<file path="src/rtl/display_scan_ctrl_pkg.sv">
// Shared definitions for the seven-segment scan controller: register offsets,
// control bit positions, scan states and reset values.
package display_scan_ctrl_pkg;

    localparam int IDX_W = 3;

    localparam logic [3:0] OFF_MASK   = 4'd8;
    localparam logic [3:0] OFF_CTRL   = 4'd9;
    localparam logic [3:0] OFF_STATUS = 4'd10;

    localparam int CTRL_BLANK_ALL = 0;
    localparam int CTRL_LAMP_TEST = 1;

    typedef enum logic {
        ST_BLANK = 1'b0,
        ST_ON    = 1'b1
    } scan_state_t;

    localparam logic [7:0] DIGIT_RST = 8'hFF;
    localparam logic [7:0] MASK_RST  = 8'h01;
    localparam logic [1:0] CTRL_RST  = 2'b00;
    localparam logic [7:0] RD_RST    = 8'h00;
    localparam logic [7:0] SEG_OFF   = 8'hFF;
    localparam logic [7:0] SEG_LAMP  = 8'h00;

    function automatic logic [7:0] status_byte(input logic [IDX_W-1:0] idx);
        return {5'b0, idx};
    endfunction

endpackage

</file>
<file path="src/rtl/display_scan_ctrl_scan_timer.sv">
// Slot timer for the display scan: cycle counter, digit index and the
// BLANK/ON state machine. Exposes next-state values so outputs can be registered.
module display_scan_ctrl_scan_timer
    import display_scan_ctrl_pkg::*;
#(
    parameter int NUM_DIGITS   = 8,
    parameter int REFRESH_DIV  = 100000,
    parameter int BLANK_CYCLES = 1000
) (
    input  logic             clk,
    input  logic             reset_n,
    output logic [IDX_W-1:0] idx,
    output logic [IDX_W-1:0] idx_next,
    output scan_state_t      state_next
);

    localparam int CNT_W = $clog2(REFRESH_DIV);
    localparam logic [CNT_W-1:0] CNT_LAST   = CNT_W'(REFRESH_DIV - 1);
    localparam logic [CNT_W-1:0] BLANK_LAST = CNT_W'((BLANK_CYCLES > 0) ? BLANK_CYCLES - 1 : 0);
    localparam logic [IDX_W-1:0] IDX_LAST   = IDX_W'(NUM_DIGITS - 1);
    localparam scan_state_t      STATE_RST  = (BLANK_CYCLES > 0) ? ST_BLANK : ST_ON;

    logic [CNT_W-1:0] cnt_reg;
    logic [CNT_W-1:0] cnt_next;
    logic [IDX_W-1:0] idx_reg;
    scan_state_t      state_reg;
    logic             slot_last;
    logic             blank_last;

    assign slot_last  = (cnt_reg == CNT_LAST);
    assign blank_last = (cnt_reg == BLANK_LAST);
    assign idx        = idx_reg;

    always_ff @(posedge clk or negedge reset_n) begin
        if (!reset_n) begin
            cnt_reg   <= '0;
            idx_reg   <= '0;
            state_reg <= STATE_RST;
        end else begin
            cnt_reg   <= cnt_next;
            idx_reg   <= idx_next;
            state_reg <= state_next;
        end
    end

    always_comb begin
        cnt_next   = slot_last ? '0 : cnt_reg + CNT_W'(1);
        idx_next   = idx_reg;
        state_next = state_reg;
        if (slot_last) begin
            idx_next = (idx_reg == IDX_LAST) ? '0 : idx_reg + IDX_W'(1);
        end
        case (state_reg)
            ST_BLANK: if (blank_last) state_next = ST_ON;
            // Without a blank interval the machine simply never leaves ON.
            ST_ON:    if (slot_last && (BLANK_CYCLES > 0)) state_next = ST_BLANK;
            default:  state_next = STATE_RST;
        endcase
    end

endmodule

</file>
<file path="src/rtl/display_scan_ctrl.sv">
// PicoBlaze-attached 7-segment scan controller: digit/mask/control registers,
// registered read-back, and registered anode/segment drive.
module display_scan_ctrl
    import display_scan_ctrl_pkg::*;
#(
    parameter int         NUM_DIGITS   = 8,
    parameter int         REFRESH_DIV  = 100000,
    parameter int         BLANK_CYCLES = 1000,
    parameter logic [7:0] BASE_PORT    = 8'h10
) (
    input  logic                  clk,
    input  logic                  reset_n,
    input  logic [7:0]            port_id,
    input  logic                  write_strobe,
    input  logic [7:0]            out_port,
    output logic [7:0]            rd_data,
    output logic [NUM_DIGITS-1:0] an,
    output logic [7:0]            seg
);

    logic [7:0]            digit_reg [NUM_DIGITS];
    logic [7:0]            mask_reg;
    logic [1:0]            ctrl_reg;
    logic [7:0]            rd_reg;
    logic [7:0]            rd_next;
    logic [NUM_DIGITS-1:0] an_reg;
    logic [NUM_DIGITS-1:0] an_next;
    logic [7:0]            seg_reg;
    logic [7:0]            seg_next;

    logic                  base_hit;
    logic [3:0]            offset;
    logic                  wr_en;
    logic [NUM_DIGITS-1:0] digit_hit;
    logic [NUM_DIGITS-1:0] idx_onehot;
    logic [7:0]            digit_cur;

    logic [IDX_W-1:0]      idx;
    logic [IDX_W-1:0]      idx_next;
    scan_state_t           state_next;

    display_scan_ctrl_scan_timer #(
        .NUM_DIGITS  (NUM_DIGITS),
        .REFRESH_DIV (REFRESH_DIV),
        .BLANK_CYCLES(BLANK_CYCLES)
    ) u_scan_timer (
        .clk       (clk),
        .reset_n   (reset_n),
        .idx       (idx),
        .idx_next  (idx_next),
        .state_next(state_next)
    );

    assign base_hit = (port_id[7:4] == BASE_PORT[7:4]);
    assign offset   = port_id[3:0];
    assign wr_en    = write_strobe && base_hit;

    // Offsets at or beyond NUM_DIGITS never match a digit, so they fall through as unmapped.
    generate
        for (genvar gi = 0; gi < NUM_DIGITS; gi++) begin : g_decode
            assign digit_hit[gi]  = (offset == 4'(gi));
            assign idx_onehot[gi] = (idx_next == IDX_W'(gi));
        end
    endgenerate

    always_ff @(posedge clk or negedge reset_n) begin
        if (!reset_n) begin
            for (int i = 0; i < NUM_DIGITS; i++) begin
                digit_reg[i] <= DIGIT_RST;
            end
            mask_reg <= MASK_RST;
            ctrl_reg <= CTRL_RST;
        end else if (wr_en) begin
            for (int i = 0; i < NUM_DIGITS; i++) begin
                if (digit_hit[i]) digit_reg[i] <= out_port;
            end
            if (offset == OFF_MASK) mask_reg <= out_port;
            if (offset == OFF_CTRL) ctrl_reg <= out_port[1:0];
        end
    end

    always_comb begin
        rd_next = RD_RST;
        if (base_hit) begin
            for (int i = 0; i < NUM_DIGITS; i++) begin
                if (digit_hit[i]) rd_next = digit_reg[i];
            end
            case (offset)
                OFF_MASK:   rd_next = mask_reg;
                OFF_CTRL:   rd_next = {6'b0, ctrl_reg};
                OFF_STATUS: rd_next = status_byte(idx);
                default:    ;
            endcase
        end
    end

    always_comb begin
        digit_cur = SEG_OFF;
        for (int i = 0; i < NUM_DIGITS; i++) begin
            if (idx_onehot[i]) digit_cur = digit_reg[i];
        end
    end

    // Drive is derived from the scan state being entered, so anodes and state change on the same edge.
    always_comb begin
        an_next  = '1;
        seg_next = SEG_OFF;
        if (!ctrl_reg[CTRL_BLANK_ALL] && (state_next == ST_ON)) begin
            if (ctrl_reg[CTRL_LAMP_TEST]) begin
                an_next  = ~idx_onehot;
                seg_next = SEG_LAMP;
            end else if (mask_reg[idx_next]) begin
                an_next  = ~idx_onehot;
                seg_next = digit_cur;
            end
        end
    end

    always_ff @(posedge clk or negedge reset_n) begin
        if (!reset_n) begin
            rd_reg  <= RD_RST;
            an_reg  <= '1;
            seg_reg <= SEG_OFF;
        end else begin
            rd_reg  <= rd_next;
            an_reg  <= an_next;
            seg_reg <= seg_next;
        end
    end

    assign rd_data = rd_reg;
    assign an      = an_reg;
    assign seg     = seg_reg;

endmodule
</file>
<file path="config.mk">
export PLATFORM = asap7
export DESIGN_NAME = display_scan_ctrl
export DESIGN_NICKNAME = d
export VERILOG_FILES = /design/src/rtl/display_scan_ctrl_pkg.sv /design/src/rtl/display_scan_ctrl_scan_timer.sv /design/src/rtl/display_scan_ctrl.sv
export SDC_FILE = /design/constraint.sdc
export NUM_CORES = 1
export LEC_CHECK = 0
export BUFFER_PORTS_ARGS = -buffer_cell BUFx2_ASAP7_75t_R
export CAP_MARGIN = 30
export CELL_PAD_IN_SITES_DETAIL_PLACEMENT = 1
export CELL_PAD_IN_SITES_GLOBAL_PLACEMENT = 1
export CORE_MARGIN = 1.2
export CORE_UTILIZATION = 30
export CORNER = BC
export DETAILED_ROUTE_END_ITERATION = 10
export GPL_TIMING_DRIVEN = 0
export PLACE_DENSITY = 0.57
export SYNTH_ARGS = -nofsm -noshare
export SYNTH_HDL_FRONTEND = slang
export SYNTH_SLANG_ARGS = --single-unit
export TNS_END_PERCENT = 10
</file>
<file path="constraint.sdc">
# times in ps, capacitances in fF
create_clock -name clk -period 810 [get_ports clk]
set_input_delay 81 -clock clk [delete_from_list [all_inputs] [get_ports clk]]
set_output_delay 81 -clock clk [all_outputs]
set_load 2 [all_outputs]
</file>
==> flow_summary.ini, run 1 <==
[layout]
largest_reg_flops = 64
drive_above_1_share_pct = 29.6
fin_nets = 909
area_growth_pct = 17.1
fin_cells = 1039
stdcell_area_um2 = 121
post-route-util_pct = 35.7
diodes = 0

[sta]
slew_headroom_pct = 68.2
rsz0062_at_grt = no
clock_skew_ps = 6.00
finalCritPeriodShare_pct = 36.7
worst_slack_ps = 512
tightest_slew_ps = 102
setup_tns_ps = 0
drv_slew = 0
fin_crit_ps = 298
fmax_mhz = 3360
finalHoldViolCount = 0
setup_viol = 0

[clock_tree]
ctsResizeCount = 0
clk_pin_slew_ps = 11
ctsHoldBuffers = 0
postCtsSetupBuffers = 0
clockRootBuffer = BUFx4
cts_tree = built
cts_buffer_depth = 2
htree_levels = 4
cts_buffers = 17
clk_latency_ps = 66
numClockSinks = 119

[detailed_routing]
first_pass_iters = 4
num_vias = 7901
first_iter_violations = 215
drc_errors = 0
finalWirelength_um = 3060
via_per_inst = 7.60
drt-wirelength-per-cell_um = 2.94
final_antenna_net_count = 0

[synth]
syn_avg_cell_area_um2 = 0.145
yosys.area.top_type_share_pct = 43.6
ys.warnings.count = 1
syn_area_um2 = 104
synthDistinctLibCells = 48
synth_area_leaders = DFFASRHQNx1 (44%), NOR2x1 (6.1%), AO21x1 (5.7%)
ys_seq_elements = 119
synthArstFlopShare_pct = 100
yosysTopAreaCell = DFFASRHQNx1
synthFlopType = DFFASRHQNx1
synth_cells = 716
ys_seq_area_share_pct = 43.6

[worst_setup_path]
cp_slowest_stage_delay_ps = 55
worst_path_max_delay_cell = DFFASRHQNx1
critPathArrivalTime_ps = 345
path_cells = OR5x1, BUFx4f, NOR2x2, NAND3x1, BUFx2, NAND3x1, OA211x2, AOI22x1, AO221x1
critical_path_required_ps = 858
path_class = flop to flop
crit_fanout = 10
cp-end-kind = flop
crit_path_frequent_cell = NAND3x1
start_kind = flop

[placement]
post_dp_cell_area_um2 = 116
placed_cells = 1007
place_ws_ps = 519
port_buffers = 34
dpl.hpwl_um = 2260
routabilityCongestion = 0.610

[global_route]
grt_pass1_wl_um = 4470
use_m2_pct = 21.1
grt_max_degree = 47
gr-usage-all-layers_pct = 8.55
m3_usage_pct = 16.4
grt.busiest_layer = M2
overflow = 0
m4_usage_pct = 2.75
grt_pass1_vias = 7022

[power_and_ir_drop]
peakVddDrop_uv = 1630
p_leak_nw = 71.4
p_per_area_mw_per_mm2 = 4320

[hold_path]
hp-class = primary input to async pin

[flow_run]
maxCapViolations = 0

[floorplanning]
dieArea_um2 = 440
pin_count = 43
die_x_um = 21.0
fp.dieH_um = 21.0
core_area_um2 = 340
rows = 68
start_util_pct = 30.5

[outcome]
status = complete, no violations
==> synth_stat cells, drive strengths merged, types with 12 or more instances <==
master,n
AOI21,12
OR2,20
AO32,13
DFFASRHQN,119
OA22,16
OA21,37
NOR2,74
INV,50
OR4,23
AO21,74
AND2,14
AND4,32
NAND2,40
AO221,16
BUF,53
AND3,23
OR3,28
==> layout make-up <==
type	count	area (um^2)
fillers	1953	219
multi-input cells	493	51.9
flip-flops and latches	119	45.1
tie cells	119	5.21
clock buffers	22	4.36
plain buffers	53	4.27
well taps	136	3.97
repair buffers	37	3.46
inverters	50	2.22
clock inverters	10	0.802
==> logic make-up (layout without fill, tap and decap cells) <==
logic type,Yosys count,after routing,synth area share [%]
other cells,1,119,0.0422
flops,119,119,43.6
buf+inv,103,172,6.26
xor+xnor,10,10,1.55
compound gates,214,214,23.7
simple gates,269,269,24.9
==> final timing paths <==
kind / slack [ps] / end / from / cells after the start
worst min register to register: 42 / u_scan_timer.cnt_reg[0] / u_scan_timer.cnt_reg[0] / 0
min in group clk: 42 / u_scan_timer.cnt_reg[0] / u_scan_timer.cnt_reg[0] / 0
worst min-delay path: 15 / digit_reg[58] / reset_n / 1
max in group asynchronous: 689 / digit_reg[5] / reset_n / 3
worst max register to register: 512 / seg[5] / u_scan_timer.cnt_reg[4] / 9
worst max-delay path: 512 / seg[5] / u_scan_timer.cnt_reg[4] / 9
==> stage by stage <==
step                      power [mW]  hold slack (ps)
final                          0.524             15.4
after global routing           0.540             9.91
after CTS                      0.528             17.3
after detailed placement       0.270             45.1
after global placement         0.268             46.1
after floorplan                0.250             42.3
==> worst max-delay path, delay by kind of cell (launching register included) <==
family	cells	cell delay (ps)
DFF	1	55
buffers and inverters	2	51
and+or+nand+nor	4	93
AOI/OAI and AO/OA	3	76
==> power breakdown <==
| group | switching (mW) | internal, mW | leakage (nW) | total (mW) |
|---|---|---|---|---|
| clock | 0.101 | 0.157 | 4.69 | 0.258 |
| sequential | 0.0141 | 0.193 | 14.6 | 0.207 |
| combinational | 0.0315 | 0.0269 | 52.0 | 0.0585 |
==> layer usage <==
layer,share of wire [%],routed length [um]
M7,0,0
M2,43,1330
M6,0,0
M4,7.0,215
M3,48,1470
M5,1.5,47
==> cell usage in the layout (no fill, tap or decap), drive strengths merged, types with 20 or more instances in the layout <==
master and instances:
DFFASRHQN 119, AO21 74, TIEHI 119, OR3 28, AND4 32, INV 60, NAND2 40, NOR2 74
AND3 23, OA21 37, OR2 20, BUF 112, OR4 23
Power figures use the tool's default switching activity.
==> run 2, diff against run 1 <==
clock period = 295 ps   (was 810 ps; I/O delays follow)
==> flow_summary.ini, run 2 (synthesis gave the netlist of run 1 again) <==
[clock_tree]
htree_levels = 4
clk_latency_ps = 66
clockRootBuffer = BUFx4
clk_pin_slew_ps = 13
cts_buffers = 17
cts_tree = built
cts_buffer_depth = 2
numClockSinks = 119

[detailed_routing]
drc_errors = 0
finalWirelength_um = 3070
drt-wirelength-per-cell_um = 2.91
via_per_inst = 7.58
first_iter_violations = 267
first_pass_iters = 4
num_vias = 7982
final_antenna_net_count = 0

[power_and_ir_drop]
peakVddDrop_uv = 4480
p_leak_nw = 72.2
p_per_area_mw_per_mm2 = 11800

[floorplanning]
die_x_um = 21.0
pin_count = 43
rows = 68
fp.dieH_um = 21.0
dieArea_um2 = 440
start_util_pct = 30.5
core_area_um2 = 340

[sta]
clock_skew_ps = 5.98
fin_crit_ps = 290
finalCritPeriodShare_pct = 98.4
slew_headroom_pct = 68.8
fmax_mhz = 3440
setup_viol = 0
tightest_slew_ps = 99.8
drv_slew = 0
finalHoldViolCount = 0
rsz0062_at_grt = no

[layout]
drive_above_1_share_pct = 30.8
fillers = 1965
area_growth_pct = 18.3
fin_nets = 923
largest_reg_flops = 64
diodes = 0
post-route-util_pct = 36.0
final_cell_mix = DFFASRHQNx1 (119), TIEHIx1 (119), BUFx2 (87)
fin_cells = 1053

[hold_path]
min_path_cells = 3
hp-class = primary input to flop
min_to = digit_reg[55]
hold_start = out_port[7]

[placement]
port_buffers = 34
dpl.hpwl_um = 2260
placed_cells = 1007
routabilityCongestion = 0.610

[global_route]
grt.busiest_layer = M2
use_m2_pct = 21.1
overflow = 0
m3_usage_pct = 16.5
grt_pass1_vias = 7073
gr-usage-all-layers_pct = 8.55
grt_pass1_wl_um = 4480
m4_usage_pct = 2.70
grt_max_degree = 47

[worst_setup_path]
critical_path_required_ps = 343
crit_fanout = 9
timing.rr.end = seg[4]
cp-end-kind = flop
critPathArrivalTime_ps = 338
r2r_cells = 8
r2r_setup_slack_ps = 5
rr_startpoint = u_scan_timer.cnt_reg[13]
path_class = flop to flop
start_kind = flop

[flow_run]
maxCapViolations = 0

[outcome]
status = complete, no violations
## run 2: changes by cell type in the layout (fill, tap and decap cells not counted), sizes merged
cell / previous run / this run
BUF: 112 / 126
## run 2: layer usage
layer	vias to the layer above	wire [um]
M1	2854	-
M4	47	220
M7	-	0
M6	0	0
M5	0	48
M3	397	1480
M2	4684	1320
## run 2: where the power goes
group          internal, mW  leakage (nW)  switching, mW
clock                 0.430          4.69          0.278
sequential            0.531          14.6         0.0389
combinational        0.0767          52.9         0.0875
## run 2: layout make-up
class | count | area [um^2] | share of cell area (%)
Buffer | 53 | 4.29 | 3.50
Clock buffer | 22 | 4.36 | 3.56
Clock inverter | 10 | 0.802 | 0.655
Inverter | 50 | 2.22 | 1.81
Multi-Input combinational cell | 493 | 52.1 | 42.5
Sequential cell | 119 | 45.1 | 36.8
Tap cell | 136 | 3.97 | 3.24
Tie cell | 119 | 5.21 | 4.25
Timing Repair Buffer | 51 | 4.49 | 3.67
## run 2: through the flow
stage / hold slack, ps / TNS, ps / setup WS, ps / instance area [um^2] / total power [mW]
6_report: 5.61 / 0 / 4.70 / 123 / 1.44
5_1_grt: 3.40 / 0 / 0.896 / 123 / 1.49
4_1_cts: 0.830 / 0 / 3.24 / 122 / 1.45
3_5_place_dp: 32.7 / 0 / 6.89 / 116 / 0.740
3_3_place_gp: 46.1 / -1028 / -25.3 / 115 / 0.736
2_1_floorplan: 3.71 / 0 / 30.1 / 109 / 0.686
## run 2: critical path, cell delays in order, from the launching register on
cell         delay [ps]
DFFASRHQNx1          51
AND4x2               34
AND4x2               40
NAND3x1              19
AO21x1               22
BUFx2                24
OR4x1                38
AOI22x1              18
AO221x1              21
## run 2: what timing repair did
| action | in CTS | in global routing |
|---|---|---|
| setup endpoints to repair | 0 | 8 |
| resized for setup | 0 | 2 |
| endpoints found under the hold margin | 152 | 3 |
| hold buffers | 12 | 1 |
| setup buffers | 0 | 1 |
## run 2: worst max path at each step
stage,from,endpoint,cells past startpoint
4_1_cts,u_scan_timer.cnt_reg[4],seg[5],9
3_3_place_gp,reset_n,seg[3],1
6_report,u_scan_timer.cnt_reg[13],seg[4],8
2_1_floorplan,u_scan_timer.cnt_reg[4],u_scan_timer.cnt_reg[16],8
3_5_place_dp,u_scan_timer.cnt_reg[4],seg[5],9
5_1_grt,u_scan_timer.cnt_reg[13],seg[4],8
